$ cat src/rtl/nibble_serial_adder_ctrl_if.sv
// Operand/result bundle between the operand registers, the nibble-serial adder and the display.
// The master drives operands and start; the slave (the adder) returns status and result.
interface nibble_serial_adder_ctrl_if #(
    parameter int WIDTH = 16
);
    logic             start;
    logic             sub;
    logic [WIDTH-1:0] a;
    logic [WIDTH-1:0] b;
    logic             cin;
    logic             busy;
    logic             done;
    logic [WIDTH-1:0] sum;
    logic             cout;
    logic             v;

    modport master (
        output start, sub, a, b, cin,
        input  busy, done, sum, cout, v
    );

    modport slave (
        input  start, sub, a, b, cin,
        output busy, done, sum, cout, v
    );
endinterface

$ cat src/rtl/nibble_serial_adder_ctrl.sv
// Nibble-serial add/subtract sequencer: one 4-bit carry-select slice reused WIDTH/4 times,
// LSB nibble first, with start/busy/done handshake and carry/overflow flags at completion.
module nibble_serial_adder_ctrl #(
    parameter int WIDTH = 16
) (
    input  logic                       clk,
    input  logic                       reset,
    nibble_serial_adder_ctrl_if.slave  bus
);
    localparam int NIB  = WIDTH / 4;
    localparam int IDXW = (NIB > 1) ? $clog2(NIB) : 1;
    localparam logic [IDXW-1:0] IDX_LAST = IDXW'(NIB - 1);

    typedef enum logic [1:0] {
        IDLE = 2'd0,
        RUN  = 2'd1,
        DONE = 2'd2
    } state_t;

    // Result layout: [5] carry into bit 3, [4] carry out, [3:0] nibble sum.
    // Low two bits ripple; the high pair is precomputed for both carries and selected.
    function automatic logic [5:0] nib_csa(
        input logic [3:0] x,
        input logic [3:0] y,
        input logic       c0
    );
        logic       c1;
        logic       c2;
        logic       c3_0;
        logic       c3_1;
        logic       c4_0;
        logic       c4_1;
        logic [1:0] lo;
        logic [1:0] hi0;
        logic [1:0] hi1;
        lo[0]  = x[0] ^ y[0] ^ c0;
        c1     = (x[0] & y[0]) | (c0 & (x[0] ^ y[0]));
        lo[1]  = x[1] ^ y[1] ^ c1;
        c2     = (x[1] & y[1]) | (c1 & (x[1] ^ y[1]));
        hi0[0] = x[2] ^ y[2];
        c3_0   = x[2] & y[2];
        hi0[1] = x[3] ^ y[3] ^ c3_0;
        c4_0   = (x[3] & y[3]) | (c3_0 & (x[3] ^ y[3]));
        hi1[0] = ~(x[2] ^ y[2]);
        c3_1   = x[2] | y[2];
        hi1[1] = x[3] ^ y[3] ^ c3_1;
        c4_1   = (x[3] & y[3]) | (c3_1 & (x[3] ^ y[3]));
        return c2 ? {c3_1, c4_1, hi1, lo} : {c3_0, c4_0, hi0, lo};
    endfunction

    state_t             state_r;
    state_t             state_next_s;
    logic               accept_s;
    logic               last_s;
    logic [IDXW-1:0]    idx_r;
    logic [WIDTH-1:0]   a_r;
    logic [WIDTH-1:0]   b_r;
    logic               carry_r;
    logic [WIDTH-1:0]   shadow_r;
    logic [WIDTH-1:0]   shadow_next_s;
    logic [3:0]         nib_a_s;
    logic [3:0]         nib_b_s;
    logic [5:0]         nib_res_s;
    logic [WIDTH-1:0]   sum_r;
    logic               cout_r;
    logic               v_r;
    logic               busy_r;
    logic               done_r;

    // State register.
    always_ff @(posedge clk) begin
        if (reset) begin
            state_r <= IDLE;
        end else begin
            state_r <= state_next_s;
        end
    end

    // Next-state decode; start is only honoured outside RUN.
    always_comb begin
        state_next_s = state_r;
        accept_s     = 1'b0;
        last_s       = 1'b0;
        case (state_r)
            IDLE, DONE: begin
                if (bus.start) begin
                    accept_s     = 1'b1;
                    state_next_s = RUN;
                end else begin
                    state_next_s = IDLE;
                end
            end
            RUN: begin
                if (idx_r == IDX_LAST) begin
                    last_s       = 1'b1;
                    state_next_s = DONE;
                end else begin
                    state_next_s = RUN;
                end
            end
            default: begin
                state_next_s = IDLE;
            end
        endcase
    end

    // Nibble select, slice add and shadow-result merge for the current step.
    always_comb begin
        nib_a_s       = 4'h0;
        nib_b_s       = 4'h0;
        shadow_next_s = shadow_r;
        for (int n = 0; n < NIB; n++) begin
            nib_a_s = (idx_r == IDXW'(n)) ? a_r[4*n +: 4] : nib_a_s;
            nib_b_s = (idx_r == IDXW'(n)) ? b_r[4*n +: 4] : nib_b_s;
        end
        nib_res_s = nib_csa(nib_a_s, nib_b_s, carry_r);
        for (int n = 0; n < NIB; n++) begin
            shadow_next_s[4*n +: 4] = (idx_r == IDXW'(n)) ? nib_res_s[3:0] : shadow_r[4*n +: 4];
        end
    end

    // Operand capture, per-step carry/shadow update, and result publish on the last step.
    always_ff @(posedge clk) begin
        if (reset) begin
            idx_r    <= {IDXW{1'b0}};
            a_r      <= {WIDTH{1'b0}};
            b_r      <= {WIDTH{1'b0}};
            carry_r  <= 1'b0;
            shadow_r <= {WIDTH{1'b0}};
            sum_r    <= {WIDTH{1'b0}};
            cout_r   <= 1'b0;
            v_r      <= 1'b0;
        end else if (accept_s) begin
            idx_r   <= {IDXW{1'b0}};
            a_r     <= bus.a;
            b_r     <= bus.sub ? ~bus.b : bus.b;
            carry_r <= bus.sub ? 1'b1 : bus.cin;
        end else if (state_r == RUN) begin
            idx_r    <= idx_r + IDXW'(1);
            carry_r  <= nib_res_s[4];
            shadow_r <= shadow_next_s;
            if (last_s) begin
                sum_r  <= shadow_next_s;
                cout_r <= nib_res_s[4];
                v_r    <= nib_res_s[5] ^ nib_res_s[4];
            end else begin
                sum_r  <= sum_r;
                cout_r <= cout_r;
                v_r    <= v_r;
            end
        end else begin
            idx_r <= idx_r;
        end
    end

    // Status flags registered from the next state so they line up with the state register.
    always_ff @(posedge clk) begin
        if (reset) begin
            busy_r <= 1'b0;
            done_r <= 1'b0;
        end else begin
            busy_r <= (state_next_s == RUN);
            done_r <= (state_next_s == DONE);
        end
    end

    assign bus.busy = busy_r;
    assign bus.done = done_r;
    assign bus.sum  = sum_r;
    assign bus.cout = cout_r;
    assign bus.v    = v_r;

endmodule

$ cat src/flat_wrapper.sv
// flat-port wrapper written by rule: the top's interface ports become plain ports
module nibble_serial_adder_ctrl_flat 
#(
    parameter int WIDTH = 16
)
  (clk, reset, bus_start, bus_sub, bus_a, bus_b, bus_cin, bus_busy, bus_done, bus_sum, bus_cout, bus_v);
  nibble_serial_adder_ctrl_if #(.WIDTH(WIDTH)) bus_i ();
  input  logic clk;
  input  logic reset;
  input wire logic [$bits(bus_i.start)-1:0] bus_start;
  input wire logic [$bits(bus_i.sub)-1:0] bus_sub;
  input wire logic [$bits(bus_i.a)-1:0] bus_a;
  input wire logic [$bits(bus_i.b)-1:0] bus_b;
  input wire logic [$bits(bus_i.cin)-1:0] bus_cin;
  output wire logic [$bits(bus_i.busy)-1:0] bus_busy;
  output wire logic [$bits(bus_i.done)-1:0] bus_done;
  output wire logic [$bits(bus_i.sum)-1:0] bus_sum;
  output wire logic [$bits(bus_i.cout)-1:0] bus_cout;
  output wire logic [$bits(bus_i.v)-1:0] bus_v;
  assign bus_i.start = bus_start;
  assign bus_i.sub = bus_sub;
  assign bus_i.a = bus_a;
  assign bus_i.b = bus_b;
  assign bus_i.cin = bus_cin;
  assign bus_busy = bus_i.busy;
  assign bus_done = bus_i.done;
  assign bus_sum = bus_i.sum;
  assign bus_cout = bus_i.cout;
  assign bus_v = bus_i.v;
  nibble_serial_adder_ctrl #(.WIDTH(WIDTH)) u_core (.clk(clk), .reset(reset), .bus(bus_i));
endmodule
$ cat config.mk
export PLATFORM = asap7
export DESIGN_NAME = nibble_serial_adder_ctrl_flat
export DESIGN_NICKNAME = d
export VERILOG_FILES = /design/src/rtl/nibble_serial_adder_ctrl_if.sv /design/src/rtl/nibble_serial_adder_ctrl.sv /design/src/flat_wrapper.sv
export SDC_FILE = /design/constraint.sdc
export NUM_CORES = 1
export LEC_CHECK = 0
export BUFFER_PORTS_ARGS = -buffer_cell BUFx2_ASAP7_75t_R
export CORE_UTILIZATION = 35
export CORNER = BC
export DETAILED_ROUTE_END_ITERATION = 12
export GPL_TIMING_DRIVEN = 0
export PLACE_DENSITY_LB_ADDON = 0.12
export SYNTH_ARGS = -nofsm -noshare
export SYNTH_HDL_FRONTEND = slang
export SYNTH_SLANG_ARGS = --single-unit
$ cat constraint.sdc
# times in ps, capacitances in fF
create_clock -name clk -period 690 [get_ports clk]
set_clock_uncertainty 15 [all_clocks]
set_input_delay 69 -clock clk [delete_from_list [all_inputs] [get_ports clk]]
set_output_delay 69 -clock clk [all_outputs]
set_load 1 [all_outputs]
======== Word-level counts from Yosys, hierarchy flattened ========
Index checks and enable logic that the tools add are counted.
operators by class
  reductions and logical operators ........ 7
  add/subtract/negate cells ............... 1
  bitwise logic cells ..................... 25
  equal/unequal tests ..................... 7
  mux-type cells .......................... 24
operators with widths
  operator                                                               number
  4-bit 2-to-1 mux                                                       12
  16-bit 2-to-1 mux                                                      1
  16-bit inverter                                                        1
  1-bit XOR                                                              9
  1-bit AND                                                              8
  2-bit equality test, second input constant                             4
  1-bit 2-to-1 mux                                                       8
  2-bit by 1-bit equality test with 1-bit output, second input constant  3
  6-bit 2-to-1 mux                                                       1
  1-bit OR                                                               5
  2-bit zero test                                                        2
  2-bit case mux with 2 select lines                                     1
  2-bit OR reduction                                                     2
  3-bit AND reduction                                                    1
  2-bit by 1-bit adder with 2-bit output, second input constant          1
  2-bit 2-to-1 mux                                                       1
  1-bit inverter                                                         2
  2-bit AND reduction                                                    1
  2-bit nonzero test                                                     1
word-level totals
  bits in registers ....................... 73
  output and inout bits ................... 20
  logic and storage cells ................. 75
  bits of input ports ..................... 37

======== Logic depth before layout (Yosys ltp) ========
Gate-level depths: netlist of run 1.
  depth after elaboration ................. 13
  mapped depth ............................ 14
  depth with buffers taken out ............ 12

======== Least setup slack after synthesis of run 1 ========
OpenSTA, ideal clock, no wires.
  path type ............................... register to register
  start point ............................. register u_core.idx_r[1]
  end point ............................... register u_core.v_r (netlist: u_core.bus.v)
  stages on the path, launching flop included .. 15
  setup time .............................. 8.8 ps
  arrival ................................. 334.6 ps
  data required time ...................... 666.2 ps
  path buffers ............................ 2
  slack ................................... 331.6 ps
  period minus slack after synthesis ...... 358.4 ps
  path through ............................ DFFHQNx1 -> BUFx2 -> BUFx2 -> NAND2x1 -> OA211x2 -> AO21x1 -> FAx1 -> INVx1 -> FAx1 -> AOI21x1 -> FAx1 -> INVx1 -> AND3x1 -> OA211x2 -> OR3x2
between the ends
  cells in the longest elaborated chain, start to end .. 12
RTL lines
  what                                                      line                                                              RTL
  from (decl)                                               nibble_serial_adder_ctrl.sv:55                                    logic [IDXW-1:0] idx_r;
  from (signal assigned)                                    nibble_serial_adder_ctrl.sv:125                                   idx_r <= {IDXW{1'b0}};
  from (signal assigned)                                    nibble_serial_adder_ctrl.sv:134                                   idx_r <= {IDXW{1'b0}};
  from (signal assigned)                                    nibble_serial_adder_ctrl.sv:139                                   idx_r <= idx_r + IDXW'(1);
  2-bit zero test                                           nibble_serial_adder_ctrl.sv:113, nibble_serial_adder_ctrl.sv:114
  4-bit 2-to-1 mux, on equally long branches (4 in series)  nibble_serial_adder_ctrl.sv:113, nibble_serial_adder_ctrl.sv:114
  1-bit XOR                                                 nibble_serial_adder_ctrl.sv:37                                    c1 = (x[0] & y[0]) | (c0 & (x[0] ^ y[0]));
  1-bit AND                                                 nibble_serial_adder_ctrl.sv:37
  1-bit OR                                                  nibble_serial_adder_ctrl.sv:37
  1-bit AND                                                 nibble_serial_adder_ctrl.sv:39                                    c2 = (x[1] & y[1]) | (c1 & (x[1] ^ y[1]));
  1-bit OR                                                  nibble_serial_adder_ctrl.sv:39
  6-bit 2-to-1 mux                                          nibble_serial_adder_ctrl.sv:48                                    return c2 ? {c3_1, c4_1, hi1, lo} : {c3_0, c4_0, hi0, lo};
  1-bit XOR                                                 nibble_serial_adder_ctrl.sv:145                                   v_r <= nib_res_s[5] ^ nib_res_s[4];
  to (signal assigned)                                      nibble_serial_adder_ctrl.sv:145
  to (signal assigned)                                      nibble_serial_adder_ctrl.sv:149                                   v_r <= v_r;
  to (decl)                                                 nibble_serial_adder_ctrl.sv:66                                    logic v_r;
Several ways; a longest one is shown, not always the timed one.
A chain may end at the register's enable or synchronous reset.

======== Worst setup path in the final report of run 1 ========
Same ends and word-level chain as after synthesis.

==> metrics.txt, run 1 <==
H-tree levels 3; DRC 0; Async S/R FF share, synth 0; multi-input logic area 24.5 µm²; vias 3389; IR drop worst, VDD 2.10 mV; Pwr Total 0.000348 W; core footprint 135 µm²; top cell type's share of synthesized area 0.405; Slowest-stage cell, CP DFFHQNx1; kind of cell adding the most delay to the critical path buffers and inverters; WP buf/inv 4; Area Growth Syn to Fin 17.7%; PostCTS Resize Cnt 0; MaxCap Viol Count 0; largest net degree at the start of global routing 13; Fin Setup TNS 0 ps; R2R cell count 14; prevailing post-synth register cell DFFHQNx1; Cells after Synth 363; Relative slew margins 0.785; Placer Congestion 0.540; worst-path maximum fanout 10; maximum clock frequency 2600 MHz; most frequent cells after synthesis 67 x DFFHQNx1, 66 x OA211x2, 57 x NAND2x1; Antenna Nets Post-Route 0; Die Ht 13.7 µm; Total Routed Length 998 µm; First DRT Iteration DRCs 74; critical path class reg2reg; gr ovfl total 0; Worst-Margin Slew 68.8 ps; first-pass GRT wire length 1.56 mm; vias per std cell 6.52; Startpoint Class flop; clk buf depth 2; most common cell in the netlist DFFHQNx1; Synth warnings 1; R2R Setup Slk 305 ps; DP Area 54.7 µm²; Hold Path Stages 1; vias in the first global route 3271; final hold vios 0; min Tclk post-route 385 ps; CTS tree done; Synth area leaders DFFHQNx1 41%, OA211x2 16%, NAND2x1 10%; CP Capture Type flop; PwrDens 6130 nW/µm²; DIE AREA 189 µm²; Leakage 37.3 nW; RSZ-0062 raised after global routing false; Port Buffers 55; Finished Core Util 0.419; CP required 721 ps; Final Cell Area 56.7 µm²; Initial Utilization 0.356; Slew Viols, Final 0; status complete, no violations; Critical R2R Capture u_core.bus.v; worst setup path startpoint u_core.idx_r[1]; FF+latch count, synth 67; Syn Std Cell Area 48.2 µm²; GRT Util Overall 0.0668; CTS sink cnt 67; fin crit share 0.558; Reg area 19.5 µm²; share of cells above drive strength 1 0.488; Clk Latency, worst-skew pair 48 ps; fillers 728; HPWL after detailed placement 743 µm; drt wl/cell 1.92 µm; hold path startpoint u_core.bus.sum[13]; syn avg cell area 0.133 µm²; largest area contributor in the netlist DFFHQNx1; Detailed Routing Iterations Pass 1 4; Worst-path clk slew 18 ps; fin nets 469; Worst Hold Class reg2reg; Final setup viols 0; register area share after synthesis 0.405; hold_buf cts 0; Worst Path Arrival 417 ps; RR Startpoint u_core.idx_r[1]; CTS Root Cell BUFx4; count of cell types in the netlist 32; antenna cells 0; crit-path max cell delay 61 ps; setup bufs post-CTS 0; IO Count 57; cells along the critical path BUFx2, BUFx2, NAND2x1, OA211x2, AO21x1, FAx1, INVx1, FAx1, AOI21x1, FAx1, INVx1, AND3x1, OA211x2, OR3x2; Syn Nets 403; CP most frequent cell FAx1; Hold Path End u_core.bus.sum[13]; CTS buffer count 9; Die W 13.7 µm; # rows 43
-- power by group --
part | leakage (nW) | internal [W] | switching, W
combinational | 24.7 | 0.0000313 | 0.0000309
clock | 1.65 | 0.0000641 | 0.0000590
sequential | 10.9 | 0.000157 | 0.00000591
-- sequential cells by signal, summed over array words and instances (netlist names) --
name,cells
u_core.shadow_r,12
u_core.bus.sum,16
u_core.bus.busy,1
u_core.bus.v,1
u_core.b_r,16
u_core.bus.done,1
u_core.bus.cout,1
u_core.carry_r,1
u_core.idx_r,2
u_core.a_r,16
-- logic make-up (layout without fill, tap and decap cells) --
family / Yosys count / count (layout) / share of synthesized area
fa+ha+maj: 3 / 3 / 0.0127
buf+inv: 73 / 144 / 0.0874
flops: 67 / 67 / 0.405
xor+xnor: 16 / 16 / 0.0532
simple gates: 101 / 101 / 0.190
compound gates: 103 / 103 / 0.251
-- worst max-delay path by stage --
stage	end	slack, ps	cells after the start
final	u_core.bus.v	305	14
after global routing	u_core.bus.v	291	14
after CTS	u_core.bus.v	306	14
after detailed placement	u_core.bus.v	303	14
after global placement	u_core.bus.v	303	14
after floorplan	u_core.bus.v	332	14
-- worst reg2reg max path, delay by kind of cell (launching register included) --
kind / cells / stage delay [ps]
simple gates: 3 / 47
buf+inv: 4 / 93
compound gates: 4 / 90
fa+ha+maj: 3 / 78
flops: 1 / 61
-- per-stage QoR --
stage | hold slack (ps) | instances | setup WS [ps]
global route | 20.6 | 520 | 291
CTS | 21.8 | 520 | 306
floorplan | 20.1 | 363 | 332
detailed placement | 21.7 | 504 | 303
finish | 21.6 | 520 | 305
global placement | 21.3 | 504 | 303
-- placed cells by master, fill, tap and decap left out, types with 2 or more instances in the layout --
cell	n
INVx1	41
OR2x2	10
NOR2x1	4
XOR2x2	10
OA21x2	2
AND3x1	3
XNOR2x2	6
BUFx4	9
AND2x2	8
OR4x1	7
OAI21x1	4
AO211x2	4
AOI21x1	6
AND4x1	4
BUFx4f	3
BUFx2	80
BUFx3	3
NAND2x1	57
DFFHQNx1	67
OR3x1	5
AO21x1	16
INVx2	2
FAx1	3
INVx6	2
INVx3	2
OA211x2	66
-- final cells by class --
class / instances / area share
flip-flops and latches: 67 / 0.344
well taps: 86 / 0.0442
clock buffers: 13 / 0.0301
repair buffers: 55 / 0.0707
multi-input cells: 223 / 0.431
clock inverters: 3 / 0.00540
plain buffers: 29 / 0.0393
inverters: 44 / 0.0350
-- routing by layer --
metal | wire (µm) | global-route usage | up-vias | part of all wire
M2 | 414 | 0.146 | 1829 | 0.41
M5 | 40 | 0.0298 | 0 | 0.040
M4 | 79 | 0.0279 | 37 | 0.079
M1 | - | - | 1356 | -
M6 | 0 | 0 | 0 | 0
M7 | 0 | 0 | - | 0
M3 | 463 | 0.125 | 167 | 0.46
Note: power is estimated with default switching activity, not from simulation.
==> run 2: changes to the inputs <==
clock period = 335 ps   (was 690 ps; I/O delays follow)
==> run 2 against run 1 <==
Against the previous run: first-iteration DRC count increased by 1.4%; clock-buffer cell count unchanged; final cell count increased by 4.0%; largest cell class unchanged; highest routed layer unchanged.
==> metrics.txt, run 2 (synthesis results as in run 1) <==
Switching Power 0.000192 W; Leakage 38.8 nW; gr busiest metal M2; vias in the first global route 3284; Global Route M4 Usage 0.0216; Die Ht 13.7 µm; Total Routed Length 1.02 mm; H-tree levels 3; Antenna Nets Post-Route 0; Reg power frac 0.477; Finished Core Util 0.430; CP Capture Type flop; Worst-Margin Slew 53.4 ps; GRT Util Overall 0.0683; combinational share of power 0.191; CTS Root Cell BUFx4; DRC 0; Switching Fraction 0.272; Fin Setup TNS 0 ps; first-pass GRT wire length 1.59 mm; antenna cells 0; status complete, no violations; Die W 13.7 µm; Clock power frac 0.333; vias 3486; fin crit share 0.962; most frequent cells in the layout 95 x BUFx2, 66 x OA211x2, 66 x DFFHQNx1, 57 x NAND2x1, 41 x INVx1; Startpoint Class flop; Area Growth Syn to Fin 20.9%; IO Count 57; CTS buffer count 9; RSZ-0062 raised after global routing false; gr ovfl total 0; share of cells above drive strength 1 0.514; Slowest-stage cell, CP DFFHQNx2; Initial Utilization 0.356; Placer Congestion 0.537; WL M3 459 µm; min Tclk post-route 322 ps; Worst-path clk slew 17 ps; Port Buffers 55; final hold vios 0; Relative slew margins 0.833; drt wl/cell 1.88 µm; crit-path max cell delay 46 ps; largest net degree at the start of global routing 12; HPWL after detailed placement 737 µm; CTS tree done; Final setup viols 0; critical path class reg2reg; WL M4 81 µm; CP most frequent cell FAx1; CP required 360 ps; fin nets 490; IR drop worst, VDD 3.46 mV; Clk Latency, worst-skew pair 48 ps; First DRT Iteration DRCs 75; Slew Viols, Final 0; GR Layer Usage M2 0.157; DIE AREA 189 µm²; vias per std cell 6.44; Hold Path Stages 3; # rows 43; Worst Path Arrival 347 ps; R2R cell count 14; core footprint 135 µm²; worst-path maximum fanout 10; CTS sink cnt 67; maximum clock frequency 3100 MHz; P_int 0.000512 W; cells along the critical path BUFx6f, BUFx6f, NAND2x1, OA211x2, AO21x1, FAx1, INVx1, FAx1, AOI21x1, FAx1, INVx1, OR3x1, OAI22x1, OR3x2; commonest non-fill, non-tap cell in the layout BUFx2; M2 wire length 432 µm; Detailed Routing Iterations Pass 1 4; MaxCap Viol Count 0; PwrDens 12100 nW/µm²; GR Util M3 0.124; clk buf depth 2; Worst Hold Class in2reg
-- run 2: changes by cell type in the layout (fill, tap and decap cells not counted) --
cell | before | now
INVx3 | 2 | 4
BUFx12 | 0 | 2
BUFx24 | 1 | 0
DFFHQNx1 | 67 | 66
DFFHQNx2 | 0 | 1
BUFx4f | 3 | 1
BUFx3 | 3 | 8
INVx6 | 2 | 0
BUFx2 | 80 | 95
BUFx6f | 1 | 3
-- run 2: cell type report --
| cell class | count | area (µm²) |
|---|---|---|
| multi-input cells | 223 | 24.5 |
| clock buffers | 13 | 1.57 |
| plain buffers | 28 | 2.32 |
| well taps | 86 | 2.51 |
| inverters | 44 | 1.98 |
| fillers | 754 | 77.1 |
| flip-flops and latches | 67 | 19.6 |
| clock inverters | 3 | 0.219 |
| repair buffers | 77 | 5.67 |
-- run 2: layer usage --
layer	vias up	share of wire
M1	1398	-
M2	1854	0.43
M3	193	0.45
M4	41	0.080
M5	0	0.043
M6	0	0
M7	-	0
-- run 2: critical path: cells and delay by family, from the launching register on --
kind / cells / cell delay, ps
compound gates: 4 / 72
fa+ha+maj: 3 / 66
buf+inv: 4 / 63
simple gates: 3 / 49
flops: 1 / 46
-- run 2: worst paths after layout --
check | start | to | slack [ps]
setup / recovery | u_core.idx_r[1] | u_core.bus.v | 13
hold / removal | bus_a[3] | u_core.a_r[3] | 2
setup reg to reg | u_core.idx_r[1] | u_core.bus.v | 13
hold reg to reg | u_core.bus.sum[13] | u_core.bus.sum[13] | 22
-- run 2: power groups by stage --
| stage | combinational [W] | sequential, W | clock, W |
|---|---|---|---|
| 6_report | 0.000134 | 0.000335 | 0.000234 |
| 5_1_grt | 0.000141 | 0.000336 | 0.000247 |
| 4_1_cts | 0.000133 | 0.000335 | 0.000237 |
| 3_5_place_dp | 0.000129 | 0.000346 | 0 |
| 3_3_place_gp | 0.000128 | 0.000346 | 0 |
| 2_1_floorplan | 0.000106 | 0.000344 | 0 |
-- run 2: repair_timing --
| action | CTS | global route |
|---|---|---|
| setup buffers | 2 | 2 |
| setup endpoints to repair | 5 | 1 |
| hold buffers | 13 | 5 |
| endpoints found under the hold margin | 10 | 5 |
| pin swaps | 1 | 3 |
| resized for setup | 0 | 2 |
-- run 2: metrics by stage --
step                      hold slack (ps)  total power (W)  cells  area [µm²]  setup WS (ps)
after floorplan                      20.1         0.000450    363        48.3           1.72
after global placement               21.4         0.000474    504        54.9          -21.7
after detailed placement             22.0         0.000474    504        54.9          -23.1
after CTS                           0.198         0.000706    535        57.8           5.12
after global routing                0.123         0.000724    541        58.3          0.641
final                                2.36         0.000703    541        58.3           12.6
==> run 3: changes to the inputs <==
CORE_UTILIZATION = 50   (was 35)
CTS_CLUSTER_SIZE = 8   (was not set)
==> run 3 against run 2 <==
Against the previous run: flip-flop and latch count unchanged; design area increased by 0.60%; clock power increased by 36%; largest power group unchanged; via count down 0.55%; setup slack worse by 3.1 ps; sequential share of layout area shrank 0.20 points; core utilization rose by 19 points; final cell count decreased by 2.6%; hold slack improved by 0.80 ps; critical endpoint unchanged.
==> metrics.txt, run 3 (synthesis results as in run 1) <==
Relative slew margins 0.835; worst setup path startpoint u_core.idx_r[1]; Area Growth Syn to Fin 21.6%; First DRT Iteration DRCs 91; fin nets 490; core footprint 95.0 µm²; Startpoint Class flop; CTS sink cnt 67; worst-path maximum fanout 10; drt wl/cell 1.74 µm; cells along the critical path BUFx6f, BUFx2, OA211x2, AO21x1, FAx1, INVx1, FAx1, AOI21x1, FAx1, INVx1, OR3x1, OAI22x1, OR3x2; RR Startpoint u_core.idx_r[1]; final std cells w/o fill 527; Die Ht 11.8 µm; Worst Path Arrival 353 ps; status complete, no violations; final worst setup slack 9.49 ps; CP required 363 ps; Worst-Margin Slew 52.8 ps; CTS tree done; GRT Util Overall 0.0848; Die W 11.8 µm; vias in the first global route 3199; Place WS -21.1 ps; H-tree levels 3; RSZ-0062 raised after global routing false; first-pass GRT wire length 1.50 mm; CP most frequent cell FAx1; fillers 534; commonest non-fill, non-tap cell in the layout BUFx2; antenna cells 0; vias per std cell 6.58; Clk Latency, worst-skew pair 48 ps; hold path startpoint reset; final hold vios 0; Final setup viols 0; most frequent cells in the layout 105 x BUFx2, 66 x OA211x2, 66 x DFFHQNx1, 57 x NAND2x1, 41 x INVx1; CP Capture Type flop; Total Routed Length 918 µm; Final Cell Area 58.6 µm²; Worst Hold Class in2reg; Fin Setup TNS 0 ps; Initial Utilization 0.507; critical path class reg2reg; Slowest-stage cell, CP DFFHQNx2; Antenna Nets Post-Route 0; gr ovfl total 0; crit-path max cell delay 49 ps; IO Count 57; Worst-path clk slew 27 ps; Leakage 39.5 nW; fin crit share 0.972; # rows 36; min Tclk post-route 326 ps; DIE AREA 140 µm²; CTS Root Cell BUFx2; DRC 0; cell count after placement 490; Placer Congestion 0.563; Port Buffers 55; clk buf depth 2; CTS buffer count 9; PwrDens 13400 nW/µm²; maximum clock frequency 3070 MHz; MaxCap Viol Count 0; HPWL after detailed placement 670 µm; share of cells above drive strength 1 0.514; vias 3467; DP Area 54.4 µm²; Detailed Routing Iterations Pass 1 4; largest net degree at the start of global routing 13; IR drop worst, VDD 5.13 mV; Slew Viols, Final 0; Finished Core Util 0.617
==> run 3: metal layers <==
metal / up-vias / wire [µm] / global-route usage
M1: 1398 / - / -
M2: 1844 / 363 / 0.194
M3: 187 / 435 / 0.163
M4: 38 / 88 / 0.0340
M5: 0 / 31 / 0.0259
M6: 0 / 0 / 0
M7: - / 0 / 0
==> run 3: critical path: cells and delay by family (launching register included) <==
kind | cells | cell delay [ps]
and+or+nand+nor | 2 | 43
AOI/OAI and AO/OA | 4 | 74
buffers and inverters | 4 | 71
DFF | 1 | 49
adders and majority gates | 3 | 65
==> run 3: final cells by class <==
| type | instances | area, µm² | share of cell area |
|---|---|---|---|
| multi-input cells | 223 | 24.5 | 0.417 |
| flip-flops and latches | 67 | 19.6 | 0.333 |
| repair buffers | 77 | 5.66 | 0.0965 |
| clock buffers | 14 | 2.43 | 0.0415 |
| plain buffers | 28 | 2.30 | 0.0393 |
| well taps | 72 | 2.10 | 0.0358 |
| inverters | 44 | 1.98 | 0.0338 |
| clock inverters | 2 | 0.146 | 0.00249 |
==> run 3: path summary, 6_finish.rpt <==
kind | to | slack, ps | depth (start not counted)
setup / recovery | u_core.bus.v | 9 | 13
hold / removal | u_core.carry_r | 3 | 3
setup reg to reg | u_core.bus.v | 9 | 13
hold reg to reg | u_core.bus.sum[12] | 22 | 1
==> run 3: stage by stage <==
step           power, W  hold slack, ps
6_report       0.000785            3.16
2_1_floorplan  0.000450            20.1
3_5_place_dp   0.000473            21.3
5_1_grt        0.000805            1.15
3_3_place_gp   0.000472            21.2
4_1_cts        0.000783         0.00779
==> run 3: power by group <==
part           total, W  internal (W)  switching (W)  leakage (nW)
Sequential     0.000334      0.000322      0.0000119          10.9
Clock          0.000318      0.000198       0.000120          2.32
Combinational  0.000133     0.0000691      0.0000642          26.3
==> run 3: what timing repair did <==
| action | in CTS | in global routing |
|---|---|---|
| gates resized for setup | 0 | 1 |
| pin swaps | 1 | 3 |
| setup endpoints to repair | 5 | 1 |
| hold endpoints to repair | 9 | 10 |
| hold buffers | 9 | 10 |
| setup buffers | 2 | 1 |
